===== src/rtl/fetch_stage_pkg.sv =====
// -----------------------------------------------------------------------------
// fetch_stage_pkg
// Shared definitions for the instruction-fetch stage: FSM state encoding,
// the NOP encoding used to fill an empty IF/ID register, default reset and
// exception-vector PCs, and small PC helper functions.
// -----------------------------------------------------------------------------
package fetch_stage_pkg;

   typedef enum logic [1:0] {
      ST_IDLE    = 2'd0,
      ST_REQ     = 2'd1,
      ST_HOLD    = 2'd2,
      ST_DISCARD = 2'd3
   } fetch_state_e;

   // sll $0,$0,0 -- the canonical MIPS NOP
   localparam logic [31:0] NOP_INSTR        = 32'h0000_0000;
   localparam logic [31:0] RESET_PC_DEFAULT = 32'h0000_0000;
   localparam logic [31:0] EXC_VEC_DEFAULT  = 32'h0000_0800;

   // Sequential successor; wraps modulo 2^32.
   function automatic logic [31:0] pc_plus4(input logic [31:0] pc);
      return pc + 32'd4;
   endfunction

   // Instruction fetches are always word aligned.
   function automatic logic [31:0] word_align(input logic [31:0] a);
      return a & 32'hFFFF_FFFC;
   endfunction

endpackage


===== src/rtl/fetch_stage_if.sv =====
// -----------------------------------------------------------------------------
// fetch_stage_if
// Instruction-memory request/acknowledge bus between the fetch stage (master)
// and instruction memory (slave).
//   imem_req   master->slave  request; held high until imem_ack
//   imem_addr  master->slave  word-aligned byte address
//   imem_ack   slave->master  imem_rdata valid this cycle
//   imem_rdata slave->master  instruction word
// Handshake: a transfer completes in every cycle where imem_req && imem_ack.
// Once imem_req rises it stays high, with imem_addr stable, until that cycle;
// imem_ack may be asserted in the very cycle imem_req first rises. At most one
// request is ever outstanding.
// -----------------------------------------------------------------------------
interface fetch_stage_if;
   logic        imem_req;
   logic [31:0] imem_addr;
   logic        imem_ack;
   logic [31:0] imem_rdata;

   modport master (output imem_req, output imem_addr,
                   input  imem_ack, input  imem_rdata);
   modport slave  (input  imem_req, input  imem_addr,
                   output imem_ack, output imem_rdata);
endinterface


===== src/rtl/fetch_skid_buf.sv =====
// -----------------------------------------------------------------------------
// fetch_skid_buf
// One-entry {ir, pc} holding buffer for an instruction word that returned from
// memory while decode was stalled.
//   clk, rst   clock, asynchronous active-high reset
//   load_i     capture ir_i/pc_i and mark full
//   clear_i    mark empty (wins over load_i)
//   ir_i, pc_i word and its address to capture
//   full_o     buffer holds a word
//   ir_o, pc_o buffered word and address
// -----------------------------------------------------------------------------
module fetch_skid_buf (
   input  logic        clk,
   input  logic        rst,
   input  logic        load_i,
   input  logic        clear_i,
   input  logic [31:0] ir_i,
   input  logic [31:0] pc_i,
   output logic        full_o,
   output logic [31:0] ir_o,
   output logic [31:0] pc_o
);

   logic        full_q;
   logic [31:0] ir_q;
   logic [31:0] pc_q;

   always_ff @(posedge clk or posedge rst) begin
      if (rst) begin
         full_q <= 1'b0;
         ir_q   <= 32'h0;
         pc_q   <= 32'h0;
      end else if (clear_i) begin
         full_q <= 1'b0;
      end else if (load_i) begin
         full_q <= 1'b1;
         ir_q   <= ir_i;
         pc_q   <= pc_i;
      end
   end

   assign full_o = full_q;
   assign ir_o   = ir_q;
   assign pc_o   = pc_q;

endmodule


===== src/rtl/fetch_stage.sv =====
// -----------------------------------------------------------------------------
// fetch_stage
// Instruction-fetch stage plus IF/ID pipeline register. Owns the PC, runs the
// req/ack handshake to instruction memory, parks one returned word in a skid
// buffer while decode stalls, and applies redirects and the exception vector.
//   clk, rst        clock, asynchronous active-high reset
//   imem            instruction-memory bus (master side)
//   stall           decode cannot accept; IF/ID holds
//   redirect_valid  taken branch/jump/jr/eret; target redirect_pc (word aligned)
//   exc_valid       exception/syscall; target EXC_VEC; beats redirect_valid
//   id_valid        id_ir holds a real instruction
//   id_ir           instruction (NOP when not valid)
//   id_pc, id_pc4   address of id_ir and that address + 4
//   dbg_state_o     current FSM state
// -----------------------------------------------------------------------------
module fetch_stage
   import fetch_stage_pkg::*;
#(
   parameter logic [31:0] RESET_PC = RESET_PC_DEFAULT,
   parameter logic [31:0] EXC_VEC  = EXC_VEC_DEFAULT
) (
   input  logic                 clk,
   input  logic                 rst,
   fetch_stage_if.master        imem,
   input  logic                 stall,
   input  logic                 redirect_valid,
   input  logic [31:0]          redirect_pc,
   input  logic                 exc_valid,
   output logic                 id_valid,
   output logic [31:0]          id_ir,
   output logic [31:0]          id_pc,
   output logic [31:0]          id_pc4,
   output fetch_state_e         dbg_state_o
);

   fetch_state_e state_q;
   logic [31:0]  pc_q;        // next instruction to fetch (or the redirect target)
   logic [31:0]  addr_q;      // address on the bus; differs from pc_q only in DISCARD
   logic         req_q;
   logic         id_valid_q;
   logic [31:0]  id_ir_q;
   logic [31:0]  id_pc_q;
   logic [31:0]  id_pc4_q;

   logic         redir;
   logic [31:0]  target_pc;
   logic [31:0]  pc_seq;
   logic         skid_load;
   logic         skid_clear;
   logic         skid_full;
   logic [31:0]  skid_ir;
   logic [31:0]  skid_pc;

   assign redir     = exc_valid | redirect_valid;
   assign target_pc = exc_valid ? EXC_VEC : word_align(redirect_pc);
   assign pc_seq    = pc_plus4(pc_q);

   // A word that arrives while decode is stalled is parked; the skid empties
   // on release or is thrown away by any redirect.
   assign skid_load  = (state_q == ST_REQ) & imem.imem_ack & stall & ~redir;
   assign skid_clear = redir | ((state_q == ST_HOLD) & ~stall);

   fetch_skid_buf u_skid (
      .clk     (clk),
      .rst     (rst),
      .load_i  (skid_load),
      .clear_i (skid_clear),
      .ir_i    (imem.imem_rdata),
      .pc_i    (pc_q),
      .full_o  (skid_full),
      .ir_o    (skid_ir),
      .pc_o    (skid_pc)
   );

   always_ff @(posedge clk or posedge rst) begin
      if (rst) begin
         state_q    <= ST_IDLE;
         pc_q       <= RESET_PC;
         addr_q     <= RESET_PC;
         req_q      <= 1'b0;
         id_valid_q <= 1'b0;
         id_ir_q    <= NOP_INSTR;
         id_pc_q    <= 32'h0;
         id_pc4_q   <= 32'h0;
      end else if (redir) begin
         id_valid_q <= 1'b0;
         id_ir_q    <= NOP_INSTR;
         pc_q       <= target_pc;
         req_q      <= 1'b1;
         // An unanswered request cannot be withdrawn: keep presenting the old
         // address and drop its data when it finally arrives.
         if ((state_q == ST_REQ || state_q == ST_DISCARD) && !imem.imem_ack) begin
            state_q <= ST_DISCARD;
         end else begin
            state_q <= ST_REQ;
            addr_q  <= target_pc;
         end
      end else begin
         case (state_q)
            ST_IDLE: begin
               state_q <= ST_REQ;
               req_q   <= 1'b1;
               addr_q  <= pc_q;
            end
            ST_REQ: begin
               if (imem.imem_ack) begin
                  if (stall) begin
                     state_q <= ST_HOLD;
                     req_q   <= 1'b0;
                  end else begin
                     id_valid_q <= 1'b1;
                     id_ir_q    <= imem.imem_rdata;
                     id_pc_q    <= pc_q;
                     id_pc4_q   <= pc_seq;
                     pc_q       <= pc_seq;
                     addr_q     <= pc_seq;
                  end
               end else if (!stall) begin
                  id_valid_q <= 1'b0;
                  id_ir_q    <= NOP_INSTR;
               end
            end
            ST_HOLD: begin
               if (!stall) begin
                  id_valid_q <= skid_full;
                  id_ir_q    <= skid_ir;
                  id_pc_q    <= skid_pc;
                  id_pc4_q   <= pc_plus4(skid_pc);
                  pc_q       <= pc_seq;
                  addr_q     <= pc_seq;
                  state_q    <= ST_REQ;
                  req_q      <= 1'b1;
               end
            end
            ST_DISCARD: begin
               if (imem.imem_ack) begin
                  state_q <= ST_REQ;
                  addr_q  <= pc_q;
               end
            end
            default: begin
               state_q <= ST_IDLE;
               req_q   <= 1'b0;
            end
         endcase
      end
   end

   assign imem.imem_req  = req_q;
   assign imem.imem_addr = addr_q;
   assign id_valid       = id_valid_q;
   assign id_ir          = id_ir_q;
   assign id_pc          = id_pc_q;
   assign id_pc4         = id_pc4_q;
   assign dbg_state_o    = state_q;

endmodule

===== src/flat_wrapper.sv =====
// flat-port wrapper written by rule: the top's interface ports become plain ports
module fetch_stage_flat import fetch_stage_pkg::*;
#(
   parameter logic [31:0] RESET_PC = RESET_PC_DEFAULT,
   parameter logic [31:0] EXC_VEC  = EXC_VEC_DEFAULT
)
  (clk, rst, stall, redirect_valid, redirect_pc, exc_valid, id_valid, id_ir, id_pc, id_pc4, dbg_state_o, imem_imem_req, imem_imem_addr, imem_imem_ack, imem_imem_rdata);
  fetch_stage_if imem_i ();
  input  logic clk;
  input  logic rst;
  input  logic stall;
  input  logic redirect_valid;
  input  logic [31:0] redirect_pc;
  input  logic exc_valid;
  output logic id_valid;
  output logic [31:0] id_ir;
  output logic [31:0] id_pc;
  output logic [31:0] id_pc4;
  output fetch_state_e dbg_state_o;
  output wire logic [$bits(imem_i.imem_req)-1:0] imem_imem_req;
  output wire logic [$bits(imem_i.imem_addr)-1:0] imem_imem_addr;
  input wire logic [$bits(imem_i.imem_ack)-1:0] imem_imem_ack;
  input wire logic [$bits(imem_i.imem_rdata)-1:0] imem_imem_rdata;
  assign imem_imem_req = imem_i.imem_req;
  assign imem_imem_addr = imem_i.imem_addr;
  assign imem_i.imem_ack = imem_imem_ack;
  assign imem_i.imem_rdata = imem_imem_rdata;
  fetch_stage #(.RESET_PC(RESET_PC), .EXC_VEC(EXC_VEC)) u_core (.clk(clk), .rst(rst), .imem(imem_i), .stall(stall), .redirect_valid(redirect_valid), .redirect_pc(redirect_pc), .exc_valid(exc_valid), .id_valid(id_valid), .id_ir(id_ir), .id_pc(id_pc), .id_pc4(id_pc4), .dbg_state_o(dbg_state_o));
endmodule

===== config.mk =====
export PLATFORM = asap7
export DESIGN_NAME = fetch_stage_flat
export DESIGN_NICKNAME = d
export VERILOG_FILES = /design/src/rtl/fetch_stage_pkg.sv /design/src/rtl/fetch_stage_if.sv /design/src/rtl/fetch_skid_buf.sv /design/src/rtl/fetch_stage.sv /design/src/flat_wrapper.sv
export SDC_FILE = /design/constraint.sdc
export NUM_CORES = 1
export LEC_CHECK = 0
export BUFFER_PORTS_ARGS = -buffer_cell BUFx2_ASAP7_75t_R
export CORE_UTILIZATION = 40
export CORNER = BC
export CTS_CLUSTER_DIAMETER = 40
export DETAILED_ROUTE_END_ITERATION = 6
export GPL_ROUTABILITY_DRIVEN = 0
export RECOVER_POWER = 100
export SYNTH_ARGS = -nofsm -noshare
export SYNTH_HDL_FRONTEND = slang
export SYNTH_SLANG_ARGS = --single-unit
export TNS_END_PERCENT = 20

===== constraint.sdc =====
# times in ps, capacitances in fF
create_clock -name clk -period 1065 [get_ports clk]
set_clock_uncertainty 15 [all_clocks]
set_input_delay 106.5 -clock clk [delete_from_list [all_inputs] [get_ports clk]]
set_output_delay 106.5 -clock clk [all_outputs]
set_load 0.5 [all_outputs]

===== asap7_excerpts/config.mk =====
# Some lines of asap7/config.mk
# The design's config.mk overrides what is set with ?=.
export DONT_USE_CELLS          = *x1p*_ASAP7* *xp*_ASAP7*
export DONT_USE_CELLS          += SDF* ICG*
export PLACE_DENSITY ?= 0.60
export MIN_ROUTING_LAYER       ?= M2
export MIN_CLK_ROUTING_LAYER   ?= M4
export MAX_ROUTING_LAYER       ?= M7

===== asap7_excerpts/tech.lef =====
# Some lines of asap7/lef/asap7_tech_1x_201209.lef
LAYER M1
  TYPE ROUTING ;
  DIRECTION VERTICAL ;
  PITCH 0.036 ;
  WIDTH 0.018 ;
END M1
LAYER M2
  TYPE ROUTING ;
  DIRECTION HORIZONTAL ;
  WIDTH 0.018 ;
  PITCH 0.045 0.036 ;
END M2
LAYER M3
  TYPE ROUTING ;
  DIRECTION VERTICAL ;
  PITCH 0.036 ;
  WIDTH 0.018 ;
END M3
LAYER M4
  TYPE ROUTING ;
  DIRECTION HORIZONTAL ;
  PITCH 0.048 ;
  WIDTH 0.024 ;
END M4
LAYER M5
  TYPE ROUTING ;
  DIRECTION VERTICAL ;
  PITCH 0.048 ;
  WIDTH 0.024 ;
END M5
LAYER M6
  TYPE ROUTING ;
  DIRECTION HORIZONTAL ;
  PITCH 0.064 ;
  WIDTH 0.032 ;
END M6
LAYER M7
  TYPE ROUTING ;
  DIRECTION VERTICAL ;
  PITCH 0.064 ;
  WIDTH 0.032 ;
  TYPE ROUTING ;
  DIRECTION VERTICAL ;
END M7
# Some lines of asap7/lef/asap7sc7p5t_28_R_1x_220121a.lef
SITE asap7sc7p5t
  CLASS CORE ;
  SIZE 0.054 BY 0.270 ;
END asap7sc7p5t

===== asap7_excerpts/setRC.tcl =====
# Some lines of asap7/setRC.tcl
# kohm/um and fF/um, for estimates until the routed wires are extracted.
set_layer_rc -layer M2 -resistance 4.62311E-02 -capacitance 1.84542E-01
set_layer_rc -layer M3 -resistance 3.63251E-02 -capacitance 1.53955E-01
set_layer_rc -layer M4 -resistance 2.03083E-02 -capacitance 1.89434E-01
set_layer_rc -layer M5 -resistance 1.93005E-02 -capacitance 1.71593E-01
set_layer_rc -layer M6 -resistance 1.18619E-02 -capacitance 1.76146E-01
set_layer_rc -layer M7 -resistance 1.25311E-02 -capacitance 1.47030E-01
set_wire_rc -signal -resistance 3.23151E-02 -capacitance 1.73323E-01
set_wire_rc -clock -resistance 5.13971E-02 -capacitance 1.44549E-01

===== asap7_excerpts/cells.lib =====
/* An excerpt, not the whole library; the values are those that the flow read. Cells: for some kinds
   of gate, the type with the most instances after synthesis. Some cells of the worst setup path
   after synthesis are included. Some of that path's arcs have their delay table, with only the
   index points near the path's slews and loads. Of an arc's conditions, only those that set its
   delay on the path are kept. Further tables are examples, with their first few index points only.
   Units and nominal conditions, the same in each file, are given once. Other cells, attributes and
   tables are omitted. */
/* asap7/lib/NLDM/asap7sc7p5t_AO_RVT_FF_nldm_211120.lib.gz */
library (asap7sc7p5t_AO_RVT_FF_nldm_211120) {
  delay_model : table_lookup;
  capacitive_load_unit (1,ff);
  leakage_power_unit : "1pW";
  time_unit : "1ps";
  voltage_unit : "1V";
  nom_temperature : 0;
  nom_voltage : 0.77;
  operating_conditions (PVT_0P77V_0C) {
    process : 1;
    temperature : 0;
    voltage : 0.77;
  }
  lu_table_template (delay_template_7x7_x1) {
    variable_1 : input_net_transition;
    variable_2 : total_output_net_capacitance;
  }
  cell (AO21x1_ASAP7_75t_R) {
    area : 0.08748;
    leakage_power () {
      value : 82.0151;
    }
    pin (Y) {
      direction : output;
      function : "(A1 * A2) + (B)";
    }
    pin (A1) {
      direction : input;
      capacitance : 0.620008;
    }
    pin (A2) {
      direction : input;
      capacitance : 0.634173;
    }
    pin (B) {
      direction : input;
      capacitance : 0.634463;
    }
  }
  cell (AOI21x1_ASAP7_75t_R) {
    area : 0.11664;
    pin (Y) {
      direction : output;
      function : "(!A1 * !B) + (!A2 * !B)";
      timing () {
        related_pin : "B";
        timing_sense : negative_unate;
        timing_type : combinational;
        when : "(A1 * !A2)";
        cell_rise (delay_template_7x7_x1) {
          index_1 ("5, 10");
          index_2 ("0.36, 0.72, 1.44");
          values ( \
            "6.58224, 7.57425, 9.47029", \
            "8.05003, 9.04459, 10.9626" \
          );
        }
      }
    }
    pin (A1) {
      direction : input;
      capacitance : 1.23979;
    }
    pin (A2) {
      direction : input;
      capacitance : 1.08977;
    }
    pin (B) {
      direction : input;
      capacitance : 1.24162;
    }
  }
}
/* asap7/lib/NLDM/asap7sc7p5t_INVBUF_RVT_FF_nldm_220122.lib.gz */
library (asap7sc7p5t_INVBUF_RVT_FF_nldm_211120) {
  lu_table_template (delay_template_7x7_x1) {
    variable_1 : input_net_transition;
    variable_2 : total_output_net_capacitance;
  }
  cell (BUFx2_ASAP7_75t_R) {
    area : 0.0729;
    leakage_power () {
      value : 86.9786;
    }
    pin (Y) {
      direction : output;
      function : "A";
      timing () {
        related_pin : "A";
        timing_sense : positive_unate;
        timing_type : combinational;
        cell_fall (delay_template_7x7_x1) {
          index_1 ("10, 20, 40");
          index_2 ("2.88, 5.76, 11.52, 23.04");
          values ( \
            "17.2451, 21.0313, 27.9712, 41.4448", \
            "20.3794, 24.1683, 31.066, 44.5322", \
            "25.2633, 29.1814, 36.1697, 49.6531" \
          );
        }
      }
    }
    pin (A) {
      direction : input;
      capacitance : 0.577042;
    }
  }
  cell (INVx1_ASAP7_75t_R) {
    area : 0.04374;
    leakage_power () {
      value : 32.6162;
    }
    pin (Y) {
      direction : output;
      function : "!A";
    }
    pin (A) {
      direction : input;
      capacitance : 0.683716;
    }
  }
}
/* asap7/lib/NLDM/asap7sc7p5t_SIMPLE_RVT_FF_nldm_211120.lib.gz */
library (asap7sc7p5t_SIMPLE_RVT_FF_nldm_250407) {
  lu_table_template (delay_template_7x7) {
    variable_1 : input_net_transition;
    variable_2 : total_output_net_capacitance;
  }
  cell (AND2x2_ASAP7_75t_R) {
    area : 0.08748;
    pin (Y) {
      direction : output;
      function : "(A * B)";
      timing () {
        related_pin : "B";
        timing_sense : positive_unate;
        timing_type : combinational;
        cell_fall (delay_template_7x7) {
          index_1 ("20, 40");
          index_2 ("1.44, 2.88");
          values ( \
            "18.7696, 20.9977", \
            "23.5796, 25.9486" \
          );
        }
      }
    }
    pin (A) {
      direction : input;
      capacitance : 0.565527;
    }
    pin (B) {
      direction : input;
      capacitance : 0.577011;
    }
  }
  cell (NAND2x1_ASAP7_75t_R) {
    area : 0.08748;
    pin (Y) {
      direction : output;
      function : "(!A) + (!B)";
      timing () {
        related_pin : "B";
        timing_sense : negative_unate;
        timing_type : combinational;
        cell_rise (delay_template_7x7) {
          index_1 ("20, 40, 80");
          index_2 ("2.88, 5.76, 11.52, 23.04");
          values ( \
            "17.2648, 25.0184, 40.2995, 70.6058", \
            "22.7989, 31.8865, 47.2529, 77.6117", \
            "30.6842, 42.7136, 61.0688, 91.7357" \
          );
        }
      }
    }
    pin (A) {
      direction : input;
      capacitance : 1.07898;
    }
    pin (B) {
      direction : input;
      capacitance : 1.08055;
    }
  }
  cell (NOR2x1_ASAP7_75t_R) {
    area : 0.08748;
    pin (Y) {
      direction : output;
      function : "(!A * !B)";
      timing () {
        related_pin : "A";
        timing_sense : negative_unate;
        timing_type : combinational;
        cell_fall (delay_template_7x7) {
          index_1 ("20, 40, 80");
          index_2 ("2.88, 5.76, 11.52");
          values ( \
            "16.8839, 23.7075, 37.1277", \
            "21.8466, 29.9675, 43.6113", \
            "28.4973, 39.1519, 55.9191" \
          );
        }
      }
    }
    pin (A) {
      direction : input;
      capacitance : 1.08944;
    }
    pin (B) {
      direction : input;
      capacitance : 1.10419;
    }
  }
}
/* asap7/lib/NLDM/asap7sc7p5t_SEQ_RVT_FF_nldm_220123.lib */
library (asap7sc7p5t_SEQ_RVT_FF_nldm_220123) {
  power_lut_template (passive_power_template_7x1) {
    variable_1 : input_transition_time;
  }
  cell (DFFASRHQNx1_ASAP7_75t_R) {
    area : 0.37908;
    leakage_power () {
      value : 190.671;
    }
    pin (QN) {
      direction : output;
      function : "IQN";
    }
    pin (CLK) {
      direction : input;
      capacitance : 0.503152;
      internal_power () {
        when : "(!D * !RESETN * !SETN * !QN)";
        rise_power (passive_power_template_7x1) {
          index_1 ("5, 10, 20");
          values ( \
            "0.3345, 0.32966, 0.324972" \
          );
        }
      }
    }
    pin (D) {
      direction : input;
      capacitance : 0.623429;
    }
    pin (RESETN) {
      direction : input;
      capacitance : 0.802909;
    }
    pin (SETN) {
      direction : input;
      capacitance : 1.16446;
    }
    ff (IQN,IQNN) {
      clear : "!SETN";
      clocked_on : "CLK";
      next_state : "!D";
      preset : "!RESETN";
    }
  }
}

* After elaboration in Yosys (flattened, before gate mapping) *
Cells that the tools add are included.

storage, ports and cells
  flip-flop bits (word level) = 229
  input port bits = 70

cells by class
  reduce and logical (&&, ||, !) cells = 15
  muxes and demuxes = 44
  add/sub/neg operators = 2
  eq/ne operators = 12
  bitwise operators = 9

operators with widths
  cell                     count
  $mux W32                 20
  $pmux W32 S2             4
  $pmux W32 S4             1
  $add A32 B3 Y32 const B  2
  $ne A3 B2 Y1 const B     5
  $mux W2                  6
  $mux W1                  10
  $ne A2 B2 Y1 const B     4
  $pmux W2 S4              1
  $reduce_and A4 Y1        2
  $reduce_and A3 Y1        2
  $reduce_and A5 Y1        1
  $and A1 B1 Y1            4
  $eq A2 B2 Y1 const B     2
  $reduce_and A2 Y1        2
  $reduce_bool A2 Y1       2
  $reduce_bool A4 Y1       1
  $not A1 Y1               3
  $pmux W1 S3              1
  $reduce_bool A3 Y1       1
  $eq A2 B1 Y1 const B     1
  $logic_not A2 Y1         1
  $or A1 B1 Y1             2
  $pmux W1 S2              1
  other kinds (3)          3

* Logic depth before layout (Yosys ltp) *
  word-level depth = 6
  mapped depth = 9

* Hierarchy *
From an unflattened synthesis, not the netlist that was laid out.

unflattened totals
  cells, all modules = 1,330
  area, all modules = 185.822 um^2

modules (own cells, without submodules)
  module          area each (um^2)  cells an instance  times used  seq. area each (um^2)
  fetch_stage     142.826           1,047              1           59.895
  fetch_skid_buf  42.996            283                1           24.640

* Worst setup path before layout *
Ideal clock, no wire load.

  path type = input -> register
  from = input port exc_valid
  to = register u_core.u_skid.pc_q[2] (netlist: u_core.u_skid.pc_o[2])
  cell stages on the path = 8
  data required time = 1,035.0 ps
  path slack = 752.8 ps
  data arrival time = 282.2 ps
  path through = BUFx2 NOR2x1 BUFx2 NAND2x1 NOR2x1 BUFx2 AND2x2 AOI21x1

between the ends
  word-level cells in the longest chain between the ends = 4
  elaborated cells between the ends (all ways) = 6

RTL lines
  element                                                line                  text
  from (decl)                                            flat_wrapper.sv:14    input logic exc_valid;
  $or A1 B1 Y1 (*)                                       fetch_stage.sv:54     assign redir = exc_valid | redirect_valid;
  $or A1 B1 Y1 or $not A1 Y1 (tied branches)             -
  $not A1 Y1 (no line) or $and A1 B1 Y1 (tied branches)  -
  $reduce_and A2 Y1 (no line) (*)                        -
  to (signal assigned)                                   fetch_skid_buf.sv:38  pc_q <= pc_i;
  to (decl)                                              fetch_skid_buf.sv:26  logic [31:0] pc_q;

Mark *: on every way between the ends. The rest lies on a longest branch, timed or not.
A chain may end at the register's enable or synchronous reset.

* Worst setup path after layout *
  from = register u_core.state_q[0] (netlist: u_core.dbg_state_o[0])
  to = register u_core.u_skid.pc_q[7] (netlist: u_core.u_skid.pc_o[7])

between the ends
  word-level cells in the longest chain between the ends = 5
  elaborated cells between the ends (all ways) = 9

RTL lines
  element                                        line                                  text
  from (decl)                                    fetch_stage.sv:36                     fetch_state_e state_q;
  from (signal assigned)                         fetch_stage.sv:77                     state_q <= ST_IDLE;
  from (signal assigned)                         fetch_stage.sv:93                     state_q <= ST_DISCARD;
  from (signal assigned)                         fetch_stage.sv:95                     state_q <= ST_REQ;
  $eq A2 B1 Y1 or $eq A2 B2 Y1 (tied branches)   fetch_stage.sv:60, fetch_stage.sv:61
  $and A1 B1 Y1 (on tied branches)               fetch_stage.sv:60, fetch_stage.sv:61
  $and A1 B1 Y1 or $or A1 B1 Y1 (tied branches)  fetch_stage.sv:60, fetch_stage.sv:61
  $and A1 B1 Y1 or $not A1 Y1 (tied branches)    -
  $reduce_and A2 Y1 (no line) (*)                -

Marks and branches as above.

* The excerpt's cells in the synthesized netlist *
cells by type
  cell                           count  area of all instances (um^2)
  DFFASRHQNx1                    219    83.019
  INVx1                          213    9.317
  AO21x1                         137    11.985
  BUFx2                          114    8.311
  NAND2x1                        49     4.287
  AND2x2                         23     2.012
  AOI21x1                        17     1.983
  NOR2x1                         14     1.225
  types not in the excerpt (32)  555    62.781
  total                          1,341  184.918

* Cell delays on the worst setup path before layout *
Ideal clock, no wire load.

start of the path
  path type = input -> register
  arrival at the input port = 106.5 ps

arc by arc
  cell     pins    edge in and out  input transition (ps)  fanout  load capacitance (fF)  cell delay (ps)  arrival at the output (ps)
  BUFx2    A -> Y  rise -> rise     0.0                    8       6.35                   18.5             125.0
  NOR2x1   A -> Y  rise -> fall     21.7                   5       3.34                   18.4             143.4
  BUFx2    A -> Y  fall -> fall     23.1                   10      7.40                   26.9             170.3
  NAND2x1  B -> Y  fall -> rise     21.5                   10      6.46                   27.4             197.7
  NOR2x1   B -> Y  rise -> fall     43.4                   7       4.04                   24.0             221.7
  BUFx2    A -> Y  fall -> fall     29.2                   10      10.30                  32.0             253.7
  AND2x2   B -> Y  fall -> fall     28.6                   1       1.24                   20.5             274.2
  AOI21x1  B -> Y  fall -> rise     7.3                    1       0.62                   8.0              282.2

at the end point
  data arrival time = 282.2 ps
  data required time = 1,035.0 ps
  path slack = 752.8 ps

==> metrics.txt <==
max-cap violation count=3; number of global-route vias before repair=12,900; Endpoint, Worst Hold=u_core.id_pc[2]; Final Hold Viols=0; Largest delay share family, worst path=simple AND/OR/NAND/NOR gates; WL M4=458 um; Filler cells=2,391; final setup violation count=0; routed length on M2=1.85 mm; Worst R2R Setup Slack=522 ps; post-route setup slack=522 ps; Sequential Area=83.0 um^2; CP Buf/Inv Count=0; Achievable Freq=1840 MHz; fin area=210 um^2; Netlist cell types=40; hold crit path type=reg -> reg; Setup TNS=0 ps; Reg2Reg Depth=4; Post-Syn Area=185 um^2; Num CTS Buffers=14; Chip Height=23.5 um; Starting Density=0.404; Remaining DRCs=0; syn_area_per_cell=0.138 um^2; Slew @ Worst Pin=431 ps; clk buf depth=3; Setup Buffers After CTS=0; Max VDD drop=2.37 mV; CP Cell Sequence=OR2x2, NOR2x1, NAND2x1, OA21x2; Arr. time, crit path=574 ps; via density per instance=7.89; beginning of the critical path=u_core.dbg_state_o[0]; IO Count=202; RSZ-0062 raised after global routing=false; Post-Synthesis Cells=1,341; Hold Path Depth=1; Worst-Skew Late Latency=64 ps; Worst Setup Start Kind=flip-flop; grt total ovfl=0; FF-to-FF End=u_core.u_skid.pc_o[7]; Slew headroom=-0.346; dpl hpwl=3.35 mm; H-tree depth=1; pre-CTS setup slack=520 ps; Root Driver=BUFx8; status=finished, violations left; Final #Nets=1,729; first-pass GRT wire length=7.48 mm; most frequent cells in the layout=219 x DFFASRHQNx1, 219 x TIEHIx1, 213 x INVx1; Pleak=98.5 nW; Cell Area, Placed=205 um^2; synth warn=1; FP Rows=79; hold wc startpoint=u_core.id_pc[2]; WL M3=2.55 mm; I/O Buffers=193; final number of max-transition violations=239; largest net degree at the start of global routing=119; register area share after synthesis=0.449; proportion of layout cells with a drive suffix above 1=0.293; area of the core=457 um^2; First DRT Iteration DRCs=359; # diodes=0; CTS tree=done; Die Footprint=552 um^2; fin crit period=543 ps; Worst path max stage delay=202 ps; Clock Sinks=219; FFs w/ async S/R, synth=1.00; Reg2Reg Launch Point=u_core.dbg_state_o[0]; critical path class=reg -> reg; total power=0.911 mW; main flop type after synthesis=DFFASRHQNx1; multi-input logic area=83.3 um^2; GRT Total Usage=0.106; Worst-path clk slew=15 ps; # hold bufs at CTS=0; PwrDens=4340 nW/um^2; Layout area overhead=13.6%; Routed Antenna Nets=0; crit path max fanout=70; die width=23.5 um; CTS resizes=0; crit share post-route=0.510; failing checks=capacitance limit, slew limit; #FFs+latches synth=219; via count=14,400; Worst setup EP type=flip-flop; WL/cell=2.76 um; slowest CP cell=NOR2x1; Initial DRT Pass Iterations=4; Total Wirelength=5.03 mm; Critical Path RT=1096 ps
worst max-delay path by stage:
stage          depth (start not counted)                     to  slack, ps
6_report                               4  u_core.u_skid.pc_o[7]        522
5_1_grt                                4  u_core.u_skid.pc_o[2]        510
4_1_cts                                6       u_core.id_pc4[2]        582
3_5_place_dp                           6        u_core.pc_q[25]        520
3_3_place_gp                           6        u_core.pc_q[25]        519
2_1_floorplan                          1  u_core.dbg_state_o[0]        528
routing by layer:
layer | vias up | GRT usage | share of wire
M6 | 0 | 0 | 0
M2 | 8224 | 0.245 | 0.37
M7 | - | 0 | 0
M3 | 965 | 0.225 | 0.51
M5 | 0 | 0.0241 | 0.034
M1 | 5037 | - | -
M4 | 166 | 0.0233 | 0.091
cell families (layout without fill, tap and decap cells):
logic type,after synthesis,after routing,synth area share
buf+inv,334,437,0.100
simple gates,289,289,0.142
flops,219,219,0.449
other cells,2,225,0.000473
xor+xnor,36,36,0.0313
compound gates,461,461,0.277
cells in the mapped netlist, types with 2 or more instances:
cell | n | share of area
INVx1 | 213 | 0.050
OA211x2 | 55 | 0.035
AND2x2 | 23 | 0.011
DFFASRHQNx1 | 219 | 0.45
XNOR2x2 | 29 | 0.025
BUFx6f | 5 | 0.0039
OR5x1 | 10 | 0.0063
OR2x2 | 24 | 0.011
AOI221x1 | 2 | 0.0022
AOI211x1 | 5 | 0.0047
NAND2x1 | 49 | 0.023
NOR2x1 | 14 | 0.0066
AO22x1 | 4 | 0.0028
AO21x1 | 137 | 0.065
OR3x1 | 85 | 0.040
BUFx2 | 114 | 0.045
AO32x1 | 51 | 0.032
OA31x2 | 8 | 0.0095
OAI22x1 | 5 | 0.0039
AO221x1 | 20 | 0.016
XOR2x2 | 6 | 0.0052
AOI22x1 | 10 | 0.0079
OAI21x1 | 29 | 0.018
OA22x2 | 10 | 0.0079
AO222x2 | 2 | 0.0019
OR4x1 | 19 | 0.010
OA21x2 | 104 | 0.057
NOR3x1 | 4 | 0.0035
AOI21x1 | 17 | 0.011
AND3x1 | 58 | 0.027
stage by stage:
step	hold WS (ps)	instances	util
after floorplan	21.9	1564	-
after global placement	23.1	1801	0.448
after detailed placement	23.4	1801	0.448
after CTS	23.6	1825	0.460
after global routing	24.2	1825	0.459
final	23.2	1825	0.459
where the power goes:
group / switching, mW / total, mW / internal, mW
registers: 0.0449 / 0.381 / 0.336
logic: 0.136 / 0.282 / 0.146
clock network: 0.114 / 0.247 / 0.133
total: 0.295 / 0.911 / 0.616
area by class of cell:
class / count / area share
tie cells: 225 / 0.0469
flip-flops and latches: 219 / 0.395
clock buffers: 22 / 0.0247
repair buffers: 200 / 0.0695
well taps: 158 / 0.0219
clock inverters: 2 / 0.000694
inverters: 213 / 0.0444
multi-input cells: 786 / 0.397
state kept, by name, indices dropped and copies added, names as in the netlist:
name,cells
u_core.dbg_state_o,2
u_core.id_ir,32
u_core.id_pc,30
u_core.id_pc4,30
u_core.id_valid,1
u_core.imem.imem_addr,30
u_core.imem.imem_req,1
u_core.pc_q,30
u_core.u_skid.full_o,1
u_core.u_skid.ir_o,32
u_core.u_skid.pc_o,30
(Power assumes the default switching activity.)
